**config.mk**
```make
export PLATFORM = asap7
export DESIGN_NAME = even_event_window_counter_flat
export DESIGN_NICKNAME = d
export VERILOG_FILES = /design/src/rtl/even_event_window_counter_pkg.sv /design/src/rtl/even_event_window_counter_if.sv /design/src/rtl/even_event_window_counter_result_slot.sv /design/src/rtl/even_event_window_counter.sv /design/src/flat_wrapper.sv
export SDC_FILE = /design/constraint.sdc
export NUM_CORES = 1
export LEC_CHECK = 0
export ABC_AREA = 1
export BUFFER_PORTS_ARGS = -buffer_cell BUFx2_ASAP7_75t_R
export CORE_UTILIZATION = 53
export CORNER = WC
export DETAILED_ROUTE_END_ITERATION = 10
export PLACE_DENSITY = 0.77
export SETUP_SLACK_MARGIN = 40.0
export SYNTH_ARGS = -nofsm -noshare
export SYNTH_HDL_FRONTEND = slang
export SYNTH_SLANG_ARGS = --single-unit
```
**constraint.sdc**
```tcl
# times in ps, capacitances in fF
create_clock -name clk -period 370 [get_ports clk]
set_clock_uncertainty 20 [all_clocks]
set_input_delay 18.5 -clock clk [delete_from_list [all_inputs] [get_ports clk]]
set_output_delay 18.5 -clock clk [all_outputs]
set_load 1 [all_outputs]
```
**src/rtl/even_event_window_counter_pkg.sv**
```systemverilog
// ============================================================================
// Module      : even_event_window_counter_pkg
// Description : Shared types, default parameters and the saturating increment
//               used by the even-event window counter and its result slot.
// Revision    : 1.0 - initial release
// ============================================================================
`default_nettype none

package even_event_window_counter_pkg;

    localparam int unsigned DEFAULT_WINDOW = 16;
    localparam int unsigned DEFAULT_CNT_W  = 8;

    typedef enum logic {
        IDLE = 1'b0,
        RUN  = 1'b1
    } state_e;

    // Adds inc to val but never exceeds 2^width-1; width must be 1..31.
    function automatic logic [31:0] sat_inc(input logic [31:0] val,
                                            input logic        inc,
                                            input int unsigned width);
        logic [31:0] max_v;
        max_v = (32'd1 << width) - 32'd1;
        if (inc && (val < max_v)) begin
            return val + 32'd1;
        end
        return val;
    endfunction

endpackage

`default_nettype wire

```
**src/rtl/even_event_window_counter_if.sv**
```systemverilog
// ============================================================================
// Module      : even_event_window_counter_if
// Description : Valid/ready result port carrying a window count and the
//               sticky overrun flag.
// Revision    : 1.0 - initial release
// ============================================================================
`default_nettype none

interface even_event_window_counter_if #(
    parameter int unsigned CNT_W = 8
);
    logic             valid;
    logic             ready;
    logic [CNT_W-1:0] count;
    logic             overrun;

    modport master (output valid, output count, output overrun, input ready);
    modport slave  (input valid, input count, input overrun, output ready);
endinterface

`default_nettype wire

```
**src/rtl/even_event_window_counter_result_slot.sv**
```systemverilog
// ============================================================================
// Module      : even_event_window_counter_result_slot
// Description : Single-entry valid/ready holding register. A load that finds
//               the slot occupied is dropped and sets a sticky overrun flag.
// Revision    : 1.0 - initial release
// ============================================================================
`default_nettype none

module even_event_window_counter_result_slot #(
    parameter int unsigned W = 8
) (
    input  wire logic         clk,
    input  wire logic         rst_n,
    input  wire logic         clear_i,
    input  wire logic         load_i,
    input  wire logic [W-1:0] data_i,
    input  wire logic         ready_i,
    output logic              valid_o,
    output logic [W-1:0]      data_o,
    output logic              overrun_o
);

    logic         valid_q;
    logic [W-1:0] data_q;
    logic         overrun_q;
    logic         slot_free;

    // A transfer in the same cycle frees the slot, giving back-to-back loads.
    assign slot_free = !valid_q || ready_i;

    always_ff @(posedge clk or negedge rst_n) begin
        if (!rst_n) begin
            valid_q   <= 1'b0;
            data_q    <= '0;
            overrun_q <= 1'b0;
        end else if (clear_i) begin
            valid_q   <= 1'b0;
            data_q    <= '0;
            overrun_q <= 1'b0;
        end else begin
            if (load_i && slot_free) begin
                valid_q <= 1'b1;
                data_q  <= data_i;
            end else if (ready_i) begin
                valid_q <= 1'b0;
            end
            if (load_i && !slot_free) begin
                overrun_q <= 1'b1;
            end
        end
    end

    assign valid_o   = valid_q;
    assign data_o    = data_q;
    assign overrun_o = overrun_q;

endmodule

`default_nettype wire

```
**src/rtl/even_event_window_counter.sv**
```systemverilog
// ============================================================================
// Module      : even_event_window_counter
// Description : Counts detector events over windows of WINDOW enabled bit
//               periods and hands each window count to a result slot.
// Revision    : 1.0 - initial release
// ============================================================================
`default_nettype none

module even_event_window_counter
    import even_event_window_counter_pkg::*;
#(
    parameter int unsigned WINDOW = DEFAULT_WINDOW,
    parameter int unsigned CNT_W  = DEFAULT_CNT_W
) (
    input  wire logic                   clk,
    input  wire logic                   rst_n,
    input  wire logic                   enable_i,
    input  wire logic                   event_in_i,
    input  wire logic                   clear_i,
    output logic                        window_active_o,
    even_event_window_counter_if.master result
);

    localparam int unsigned IDX_W = (WINDOW > 2) ? $clog2(WINDOW) : 1;
    localparam logic [IDX_W-1:0] c_last_idx = IDX_W'(WINDOW - 1);

    state_e           state_q;
    logic [IDX_W-1:0] bit_idx_q, bit_idx_d;
    logic [CNT_W-1:0] acc_q, acc_d;
    logic [CNT_W-1:0] acc_inc;
    logic             window_active_q;
    logic             last_bit;

    always_comb begin
        acc_inc   = CNT_W'(sat_inc(32'(acc_q), event_in_i, CNT_W));
        last_bit  = enable_i && (bit_idx_q == c_last_idx);
        bit_idx_d = bit_idx_q;
        acc_d     = acc_q;
        if (enable_i) begin
            // Window end restarts at bit 0 with no dead cycle in between.
            if (last_bit) begin
                bit_idx_d = '0;
                acc_d     = '0;
            end else begin
                bit_idx_d = bit_idx_q + IDX_W'(1);
                acc_d     = acc_inc;
            end
        end
    end

    always_ff @(posedge clk or negedge rst_n) begin
        if (!rst_n) begin
            state_q         <= IDLE;
            bit_idx_q       <= '0;
            acc_q           <= '0;
            window_active_q <= 1'b0;
        end else if (clear_i) begin
            state_q         <= IDLE;
            bit_idx_q       <= '0;
            acc_q           <= '0;
            window_active_q <= 1'b0;
        end else begin
            bit_idx_q <= bit_idx_d;
            acc_q     <= acc_d;
            case (state_q)
                IDLE: begin
                    if (enable_i) begin
                        state_q         <= RUN;
                        window_active_q <= 1'b1;
                    end
                end
                RUN: begin
                    state_q         <= RUN;
                    window_active_q <= 1'b1;
                end
                default: begin
                    state_q         <= IDLE;
                    window_active_q <= 1'b0;
                end
            endcase
        end
    end

    assign window_active_o = window_active_q;

    even_event_window_counter_result_slot #(
        .W (CNT_W)
    ) u_result_slot (
        .clk       (clk),
        .rst_n     (rst_n),
        .clear_i   (clear_i),
        .load_i    (last_bit),
        .data_i    (acc_inc),
        .ready_i   (result.ready),
        .valid_o   (result.valid),
        .data_o    (result.count),
        .overrun_o (result.overrun)
    );

endmodule

`default_nettype wire

```
**src/flat_wrapper.sv**
```systemverilog
// flat-port wrapper written by rule: the top's interface ports become plain ports
module even_event_window_counter_flat import even_event_window_counter_pkg::*;
#(
    parameter int unsigned WINDOW = DEFAULT_WINDOW,
    parameter int unsigned CNT_W  = DEFAULT_CNT_W
)
  (clk, rst_n, enable_i, event_in_i, clear_i, window_active_o, result_valid, result_count, result_overrun, result_ready);
  even_event_window_counter_if #(.CNT_W(CNT_W)) result_i ();
  input  wire logic clk;
  input  wire logic rst_n;
  input  wire logic enable_i;
  input  wire logic event_in_i;
  input  wire logic clear_i;
  output logic window_active_o;
  output wire logic [$bits(result_i.valid)-1:0] result_valid;
  output wire logic [$bits(result_i.count)-1:0] result_count;
  output wire logic [$bits(result_i.overrun)-1:0] result_overrun;
  input wire logic [$bits(result_i.ready)-1:0] result_ready;
  assign result_valid = result_i.valid;
  assign result_count = result_i.count;
  assign result_overrun = result_i.overrun;
  assign result_i.ready = result_ready;
  even_event_window_counter #(.WINDOW(WINDOW), .CNT_W(CNT_W)) u_core (.clk(clk), .rst_n(rst_n), .enable_i(enable_i), .event_in_i(event_in_i), .clear_i(clear_i), .window_active_o(window_active_o), .result(result_i));
endmodule
```
# Yosys cells after proc, flatten, opt, wreduce, memory -nomap -nowiden
# Index checks and enable logic that the tools add are counted.
[totals] regBits=24 inputBits=6 out_inout_bits=11
[op_classes] add_sub_neg=2 magnitude_cmp=1 n_eq_ne=2 muxes=22 n_bitwise=1 n_reduce_logical=11
[op_table] operator="8-bit 2-to-1 mux" n=7
[op_table] operator="4-bit 2-to-1 mux" n=3
[op_table] operator="1-bit 2-to-1 mux" n=10
[op_table] operator="8-bit by 1-bit adder with 8-bit output, second input constant" n=1
[op_table] operator="8-bit < comparator, second input constant" n=1
[op_table] operator="2-bit nonzero test" n=3
[op_table] operator="4-bit by 1-bit adder with 4-bit output, second input constant" n=1
[op_table] operator="4-bit == test, second input constant" n=1
[op_table] operator="1-bit logical AND" n=4
[op_table] operator="1-bit case mux with 2 select lines" n=2
[op_table] operator="3-bit inequality test, second input constant" n=1
[op_table] operator="3-bit nonzero test" n=1
[op_table] operator="1-bit zero test" n=2
[op_table] operator="1-bit logical OR" n=1
[op_table] operator="1-bit inverter" n=1

# Longest topological paths before layout
# Gate-level depths: netlist of the first run.
[logic_depth] ltp_word=7 mapped_depth=7 mapped_depth_nobuf=6

# By module
# From an unflattened synthesis of the first run, not the netlist that was laid out.
[hier_totals] hier_cells=172 area_unflattened_um2=23.386
[by_module_without_submodules] mod="even_event_window_counter" instances=1 cells_per_inst=102 area_per_inst_um2=13.443 seq_area_each_um2=5.307
[by_module_without_submodules] mod="even_event_window_counter_result_slot" instances=1 cells_per_inst=70 area_per_inst_um2=9.944 seq_area_each_um2=3.791

# Worst setup path before layout of the first run
# No wires, ideal clock.
[synth_path] path_type="reg-to-reg" start="reg u_core.bit_idx_q[0]" end="reg u_core.u_result_slot.data_q[7] (netlist: u_core.u_result_slot.data_o[7])" setup_ps=37.2 arrival_time_ps=322.6 t_required_ps=312.8 setup_slack_ps=-9.8 path_stages_with_launch=8 n_path_buf=1 path_cell_list="DFFASRHQNx1 -> NOR3x2 -> NAND2x2 -> NOR2x2 -> AOI21x1 -> BUFx6f -> NAND2x1 -> OAI21x1"
[synth_between] elab_chain_cells=4
[synth_rtl] item="start: declaration" line_no="even_event_window_counter.sv:28" rtl="logic [IDX_W-1:0] bit_idx_q, bit_idx_d;"
[synth_rtl] item="start signal: assignment" line_no="even_event_window_counter.sv:63" rtl="bit_idx_q <= bit_idx_d;"
[synth_rtl] item="4-bit == test" line_no="even_event_window_counter.sv:36" rtl="last_bit = enable_i && (bit_idx_q == c_last_idx);"
[synth_rtl] item="1-bit logical AND" line_no="even_event_window_counter.sv:36"
[synth_rtl] item="1-bit logical AND" line_no="even_event_window_counter_result_slot.sv:41" rtl="if (load_i && slot_free) begin"
[synth_rtl] item="2-bit nonzero test (no line)"
[synth_rtl] item="end signal: assignment" line_no="even_event_window_counter_result_slot.sv:43" rtl="data_q <= data_i;"
[synth_rtl] item="end: declaration" line_no="even_event_window_counter_result_slot.sv:24" rtl="logic [W-1:0] data_q;"
# No other way between the ends.
# A chain may end at the register's enable or synchronous reset.

# Final worst setup path of the first run
[layout_path] start="reg u_core.acc_q[5]" end="reg u_core.acc_q[7]"
[layout_between] elab_chain_cells=7 elab_cells_between_ends=9
[layout_rtl] item="start: declaration" line_no="even_event_window_counter.sv:29" rtl="logic [CNT_W-1:0] acc_q, acc_d;"
[layout_rtl] item="start signal: assignment" line_no="even_event_window_counter.sv:55" rtl="acc_q <= '0;"
[layout_rtl] item="start signal: assignment" line_no="even_event_window_counter.sv:60" rtl="acc_q <= '0;"
[layout_rtl] item="start signal: assignment" line_no="even_event_window_counter.sv:64" rtl="acc_q <= acc_d;"
[layout_rtl] item="8-bit < comparator" line_no="even_event_window_counter_pkg.sv:25" rtl="if (inc && (val < max_v)) begin"
[layout_rtl] item="1-bit logical AND" line_no="even_event_window_counter_pkg.sv:25"
[layout_rtl] item="1-bit 2-to-1 mux" line_no="even_event_window_counter_pkg.sv:25"
[layout_rtl] item="8-bit 2-to-1 mux *" line_no="even_event_window_counter_pkg.sv:28" rtl="return val;"
[layout_rtl] item="8-bit 2-to-1 mux *" line_no="even_event_window_counter.sv:41" rtl="if (last_bit) begin"
[layout_rtl] item="8-bit 2-to-1 mux *" line_no="even_event_window_counter.sv:39" rtl="if (enable_i) begin"
[layout_rtl] item="8-bit 2-to-1 mux *" line_no="even_event_window_counter.sv:57" rtl="end else if (clear_i) begin"
# Every way passes the cells marked *; elsewhere a longest branch is shown, timed or not. The select of a mux whose other input is x is not followed.

==> flow_summary.toml, run 1 <==
[status]
outcome = "completed"

[die]
start_util_pct = 54.3
die_w_um = 8.31
pin_count = 17
dieArea_um2 = 69.1
rows = 23
core_um2 = 38.9
die_height_um = 8.31

[clocking]
cts_sinks = 24
clock_path_buffers = 2
cts_buffers = 3
cts_tree = "built"
h-tree-depth = 1
clkLatencyLatePin_ps = 71
cts_root_buf = "BUFx2"
cts.clk_slew.worst_paths_ps = 59

[synth]
ys_seq_area_share_pct = 43.1
syn_avg_cell_area_um2 = 0.142
synth_area_leaders = "DFFASRHQNx1 (43%), OAI21x1 (13%), NAND2x1 (7.0%), AOI21x1 (5.5%), NOR2x1 (5.0%)"
synth_commonest_cells = "DFFASRHQNx1 (24), OAI21x1 (24), INVx1 (21)"
synth_top_area_cell = "DFFASRHQNx1"
synth_area_um2 = 21.1
netlist_instances = 149
yosysWarnings = 1
synth.distinct_cells = 26
ys_ff_latch = 24
synth_ff_type = "DFFASRHQNx1"
yosys.area.top_type_share_pct = 43.1
async_flop_share_pct = 100

[layout]
fin_nets = 228
regArea_um2 = 9.10
final_cells = 266
final_util_pct = 71.0
drive_gt1_share_pct = 35.9
multi_input_area_um2 = 10.8
antenna_cells = 0
fillers = 217
area_growth_pct = 30.7
final_cell_area_um2 = 27.6

[drt]
vias = 1508
vias_per_cell = 5.67
dr.pass1.iters = 3
antenna_left = 0
drc = 0
drt-total-wl_um = 385
detail_route.wl_per_cell_um = 1.45
drt_iter0_drc = 10

[timing]
fmax_ghz = 2.78
min_period_over_period_pct = 97.0
rsz0062_at_grt = "yes"
setup_violations = 0
hold_ws_ps = 1.71
drv_slew = 0
fin_crit_ps = 359
max_slew_margin_pct = 50.1
setup_slack_ps = 10.9
hold_viol_final = 0
worst-slew-pin-transition_ps = 160

[setup_path]
endpoint_kind = "register"
worst_path_max_delay_cell = "DFFASRHQNx1"
path_cells = "NOR2x1 > BUFx3 > NAND2x1 > NOR2x1 > BUFx3 > OAI21x1 > OAI22x1"
crit_path_start_kind = "register"
cp_data_arrival_time_ps = 378
rrSetupSlack_ps = 11
path_max_fanout = 4
cpPeakStageDelay_ps = 110
path_class = "register to register"
critical_path_required_ps = 389

[place]
hpwl_um = 281
placedCellCount = 239
placed_area_um2 = 25.0
numPortBuffers = 16
dpl_worst_slack_ps = 3.26
place.gp.congestion = 0.492

[power_and_ir_drop]
power.density_nw_per_um2 = 3160
leakage_uw = 0.304
peakVddDrop_uv = 1360

[grt]
grt_use_total_pct = 7.41
overflow = 0
grt_max_degree = 25
grt_pass1_vias = 1453
grt_pass1_wl_um = 648

[worst_hold_path]
hold_path.class = "primary input to register"

[run]
drv_cap = 0
## layer usage
layer  wire, um  up-vias  GRT usage (%)
M7            0        -              0
M6            0        0              0
M5           10        0           1.99
M4           26       12           1.52
M3          211       62           16.4
M2          136      846           15.9
M1            -      588              -
## path summary, 6_finish.rpt
path	end	startpoint	depth (start not counted)
worst min register to register	u_core.state_q	u_core.state_q	1
worst max register to register	u_core.acc_q[7]	u_core.acc_q[5]	7
worst min-delay path	u_core.bit_idx_q[3]	clear_i	4
max in group asynchronous	u_core.u_result_slot.data_o[7]	rst_n	4
worst max-delay path	u_core.acc_q[7]	u_core.acc_q[5]	7
min in group asynchronous	u_core.acc_q[0]	rst_n	4
## sequential cells by signal, indices dropped and copies added, names as in the netlist
register and flops:
u_core.bit_idx_q 4, u_core.u_result_slot.valid_o 1, u_core.u_result_slot.data_o 8, u_core.u_result_slot.overrun_o 1, u_core.state_q 1, u_core.acc_q 8, u_core.window_active_o 1
## cells in the final DEF, fill, tap and decap left out, drive strengths merged
cell type / count
BUF: 56
NOR3: 1
OR3: 8
OAI22: 1
NOR2: 14
OA211: 1
AO21: 3
INV: 22
OR2: 1
AND2: 3
AND3: 3
NAND3: 2
OA21: 2
XNOR2: 1
DFFASRHQN: 24
OAI21: 24
TIEHI: 24
XOR2: 1
NAND2: 19
AOI21: 10
## power breakdown
| group | switching [uW] | internal, uW | total [uW] |
|---|---|---|---|
| clock | 16.9 | 6.60 | 23.5 |
| sequential | 1.70 | 39.3 | 41.1 |
| combinational | 13.8 | 8.72 | 22.7 |
## layout make-up
type | instances | area share [%]
Tap cell | 46 | 4.86
Timing Repair Buffer | 53 | 15.0
Multi-Input combinational cell | 94 | 39.1
Inverter | 22 | 3.54
Sequential cell | 24 | 32.9
Clock buffer | 3 | 0.792
Tie cell | 24 | 3.80
## worst max-delay path: cells and delay by family, from the launching register on
family | cells | cell delay [ps]
AOI/OAI and AO/OA | 2 | 45
DFF | 1 | 110
buffers and inverters | 2 | 71
and+or+nand+nor | 3 | 80
## cell families after synthesis
kind of cell / Yosys count / synth area share [%]
AND/OR/NAND/NOR: 51 / 24.5
other: 1 / 0.207
XOR/XNOR: 2 / 1.52
flip-flops: 24 / 43.1
buffers and inverters: 30 / 8.49
AO/OA/AOI/OAI: 41 / 22.2
## metrics by stage
step / power (uW) / setup TNS, ps
3_5_place_dp: 62.2 / 0
2_1_floorplan: 57.5 / -36.4
3_3_place_gp: 61.8 / 0
5_1_grt: 90.0 / 0
6_report: 87.3 / 0
4_1_cts: 86.3 / 0
## what timing repair did
item                                    4_1_cts  5_1_grt
hold endpoints to repair                     43        0
endpoints found under the setup margin       16       17
hold buffers                                  9        0
setup buffers                                 9        5
resized for setup                             5        7
gates cloned                                  1        0
pin swaps                                    17       14
(Power assumes the default switching activity.)
==> inputs of run 2 (changes only) <==
--- a/config.mk
+++ b/config.mk
@@ -10,7 +10,7 @@
 export CORE_UTILIZATION = 53
 export CORNER = WC
 export DETAILED_ROUTE_END_ITERATION = 10
-export PLACE_DENSITY = 0.77
+export PLACE_DENSITY = 0.8
 export SETUP_SLACK_MARGIN = 40.0
 export SYNTH_ARGS = -nofsm -noshare
 export SYNTH_HDL_FRONTEND = slang
==> flow_summary.toml, run 2 (synthesis gave the netlist of run 1 again) <==
[layout]
final_cell_mix = "BUFx2 (46), OAI21x1 (24), DFFASRHQNx1 (24), TIEHIx1 (24), INVx1 (21)"
fin_nets = 223
area_growth_pct = 27.1
antenna_cells = 0
drive_gt1_share_pct = 33.0
fillers = 213
layout_commonest_cell = "BUFx2"
final_cells = 261

[drt]
antenna_left = 0
detail_route.wl_per_cell_um = 1.42
dr.pass1.iters = 2
drc = 0
drt-total-wl_um = 371
drt_iter0_drc = 43
vias_per_cell = 5.68
vias = 1482

[grt]
grt_use_total_pct = 7.27
overflow = 0
grt_pass1_wl_um = 634
grt_pass1_vias = 1481
grt_max_degree = 25

[status]
outcome = "completed"

[setup_path]
regToRegEndpoint = "u_core.u_result_slot.data_o[0]"
path_class = "register to register"
critical_path_required_ps = 392
r2r-start = "u_core.acc_q[1]"
cp_data_arrival_time_ps = 375
reg2reg_depth = 6
endpoint_kind = "register"
crit_end = "u_core.u_result_slot.data_o[0]"
rrSetupSlack_ps = 17
crit_path_start_kind = "register"
startpoint = "u_core.acc_q[1]"
path_max_fanout = 4

[die]
die_w_um = 8.31
pin_count = 17
die_height_um = 8.31
core_um2 = 38.9
dieArea_um2 = 69.1
start_util_pct = 54.3
rows = 23

[clocking]
cts_buffers = 3
clkLatencyLatePin_ps = 72
cts_root_buf = "BUFx2"
cts_tree = "built"
cts.clk_slew.worst_paths_ps = 60
h-tree-depth = 1
cts_sinks = 24
clock_path_buffers = 2

[place]
numPortBuffers = 16
place.gp.congestion = 0.471
dpl_worst_slack_ps = 4.27
placedCellCount = 239
hpwl_um = 277

[timing]
fin_crit_ps = 353
setup_slack_ps = 17.1
drv_slew = 0
setup-tns-final_ps = 0
fmax_ghz = 2.83
rsz0062_at_grt = "yes"
worst-slew-pin-transition_ps = 159
min_period_over_period_pct = 95.4
max_slew_margin_pct = 50.5
hold_viol_final = 0
setup_violations = 0

[power_and_ir_drop]
peakVddDrop_uv = 1470
power.density_nw_per_um2 = 3210
leakage_uw = 0.286

[run]
drv_cap = 0

[worst_hold_path]
hold_path.class = "primary input to asynchronous set/reset pin"
==> run 2: cell types whose count changed in the layout (fill, tap and decap cells not counted) <==
cell | before | now
BUFx3 | 9 | 4
NAND2x1 | 12 | 14
NAND2x2 | 7 | 5
BUFx2 | 45 | 46
BUFx6f | 2 | 1
NAND3x1 | 0 | 1
NAND3x2 | 2 | 1
==> run 2: how the worst min path moves through the flow <==
stage / to / slack, ps
after floorplan: u_core.acc_q[0] / -30
after global placement: u_core.acc_q[3] / 34
after CTS: u_core.acc_q[0] / 8
after detailed placement: u_core.acc_q[1] / 34
final: u_core.acc_q[1] / 8
after global routing: u_core.acc_q[1] / 11
==> run 2: critical path, stage by stage (launching register included) <==
cell and delay, ps:
DFFASRHQNx1 120, NOR2x2 39, NAND2x1 22, OAI21x1 39, OR2x2 47, NAND2x2 16
AOI21x1 19
==> run 2: metrics by stage <==
stage                     instance area, um2  util [%]  hold WS [ps]  total power (uW)
after floorplan                         22.3         -         -29.7              57.5
after global placement                  25.0      64.3          33.9              61.7
after detailed placement                25.0      64.3          34.0              62.1
after CTS                               26.7      68.7          8.01              86.1
after global routing                    26.9      69.0          10.6              89.4
final                                   26.9      69.0          8.30              86.2
==> run 2: where the power goes <==
group          internal (uW)  switching, uW  leakage (uW)
combinational           8.25           13.3         0.237
sequential              39.3           1.70        0.0466
clock                   6.60           16.7       0.00283
==> run 2: what timing repair did <==
item                       in CTS  in global routing
hold buffers                   11                  0
setup buffers                   7                  0
pin swaps                      10                  9
setup endpoints to repair      16                 19
hold endpoints to repair       44                  0
cloned                          1                  0
resized for setup               4                  3
==> run 2: cell type report <==
class	instances	area [um2]	area share, %
tap	46	1.34	4.99
sequential	24	9.10	33.9
multi-input combinational	94	10.5	39.3
inverter	22	0.977	3.64
clock buffer	3	0.219	0.814
tie	24	1.05	3.91
timing repair buffer	48	3.63	13.5
==> run 2: per-layer routing <==
metal	global-route usage (%)	wire, um
M2	16.0	128
M3	15.7	202
M4	1.34	25
M5	2.37	14
M6	0	0
M7	0	0
==> inputs of run 3 (changes only) <==
--- a/config.mk
+++ b/config.mk
@@ -11,7 +11,9 @@
 export CORNER = WC
 export DETAILED_ROUTE_END_ITERATION = 10
 export PLACE_DENSITY = 0.8
+export REMOVE_ABC_BUFFERS = 1
 export SETUP_SLACK_MARGIN = 40.0
+export SKIP_CTS_REPAIR_TIMING = 1
 export SYNTH_ARGS = -nofsm -noshare
 export SYNTH_HDL_FRONTEND = slang
 export SYNTH_SLANG_ARGS = --single-unit
==> flow_summary.toml, run 3 (synthesis gave the netlist of run 1 again) <==
[grt]
grt_use_total_pct = 6.84
grt_max_degree = 25
grt_pass1_wl_um = 600
grt_pass1_vias = 1362
overflow = 0

[clocking]
cts_tree = "built"
h-tree-depth = 1
cts_root_buf = "BUFx2"
cts_buffers = 3
cts.clk_slew.worst_paths_ps = 69
clkLatencyLatePin_ps = 76
clock_path_buffers = 2
cts_sinks = 24

[power_and_ir_drop]
power.density_nw_per_um2 = 3300
peakVddDrop_uv = 1570
leakage_uw = 0.286
power.total_uw = 89.3

[layout]
final_cell_mix = "BUFx2 (48), OAI21x1 (24), DFFASRHQNx1 (24), TIEHIx1 (24), INVx1 (21)"
final_util_pct = 69.6
drive_gt1_share_pct = 34.4
final_cells = 264
area_growth_pct = 28.2
antenna_cells = 0
fin_nets = 225
layout_commonest_cell = "BUFx2"

[timing]
max_slew_margin_pct = 49.5
rsz0062_at_grt = "yes"
setup-tns-final_ps = 0
fmax_ghz = 2.82
setup_violations = 0
hold_ws_ps = 2.85
min_period_over_period_pct = 95.7
hold_viol_final = 0
drv_slew = 0
fin_crit_ps = 354
worst-slew-pin-transition_ps = 162

[die]
die_height_um = 8.31
rows = 23
pin_count = 17
start_util_pct = 54.3
dieArea_um2 = 69.1
core_um2 = 38.9
die_w_um = 8.31

[setup_path]
critical_path_required_ps = 395
path_max_fanout = 4
worst_path_max_delay_cell = "DFFASRHQNx1"
cp_data_arrival_time_ps = 380
cpPeakStageDelay_ps = 119
path_cells = "NOR3x2 > NAND3x1 > OAI21x1 > BUFx2 > AOI21x1"
path_class = "register to register"
crit_path_start_kind = "register"
endpoint_kind = "register"

[worst_hold_path]
hold_path.class = "primary input to register"

[place]
numPortBuffers = 16
place.gp.congestion = 0.476
placedCellCount = 240
hpwl_um = 274

[drt]
vias = 1487
drc = 0
vias_per_cell = 5.63
antenna_left = 0
drt-total-wl_um = 371
drt_iter0_drc = 18
detail_route.wl_per_cell_um = 1.41
dr.pass1.iters = 2

[run]
drv_cap = 0

[status]
outcome = "completed"
-- run 3: cell count changes in the layout (fill, tap and decap cells not counted), sizes merged --
cell  delta
BUF      +2
INV      +1
-- run 3: layer usage --
metal	global-route usage, %	vias up	routed length (um)	share of wire (%)
M1	-	584	-	-
M2	14.3	825	126	34
M3	15.0	66	206	56
M4	1.71	12	28	7.5
M5	2.31	0	9	2.4
M6	0	0	0	0
M7	0	-	0	0
-- run 3: path summary, 6_finish.rpt --
path | slack [ps] | end | start | cells past startpoint
max in group asynchronous | 276 | u_core.acc_q[4] | rst_n | 4
worst max-delay path | 16 | u_core.u_result_slot.data_o[5] | u_core.bit_idx_q[1] | 5
worst max register to register | 16 | u_core.u_result_slot.data_o[5] | u_core.bit_idx_q[1] | 5
worst min-delay path | 3 | u_core.bit_idx_q[2] | enable_i | 5
worst min register to register | 61 | u_core.state_q | u_core.state_q | 1
min in group asynchronous | 4 | u_core.window_active_o | rst_n | 4
-- run 3: layout make-up --
cell class,instances,area (um2)
Clock inverter,1,0.0729
Fill cell,200,11.8
Timing Repair Buffer,50,3.78
Clock buffer,3,0.219
Inverter,22,0.977
Sequential cell,24,9.10
Multi-Input combinational cell,94,10.5
Tie cell,24,1.05
Tap cell,46,1.34
-- run 3: where the power goes --
| part | switching [uW] | total (uW) | internal (uW) |
|---|---|---|---|
| clock network | 18.6 | 26.1 | 7.55 |
| logic | 13.3 | 22.2 | 8.64 |
| registers | 1.60 | 41.0 | 39.3 |
-- run 3: worst max-delay path, delay by kind of cell (launching register included) --
kind / cells / cell delay (ps)
flops: 1 / 119
buf+inv: 1 / 41
simple gates: 2 / 86
compound gates: 2 / 56
-- run 3: stage by stage --
stage | setup slack [ps] | cell area (um2)
floorplan | -46.5 | 21.3
global placement | 10.8 | 24.9
detailed placement | 0.305 | 24.9
CTS | -2.86 | 25.2
global route | 4.86 | 27.1
finish | 15.8 | 27.1
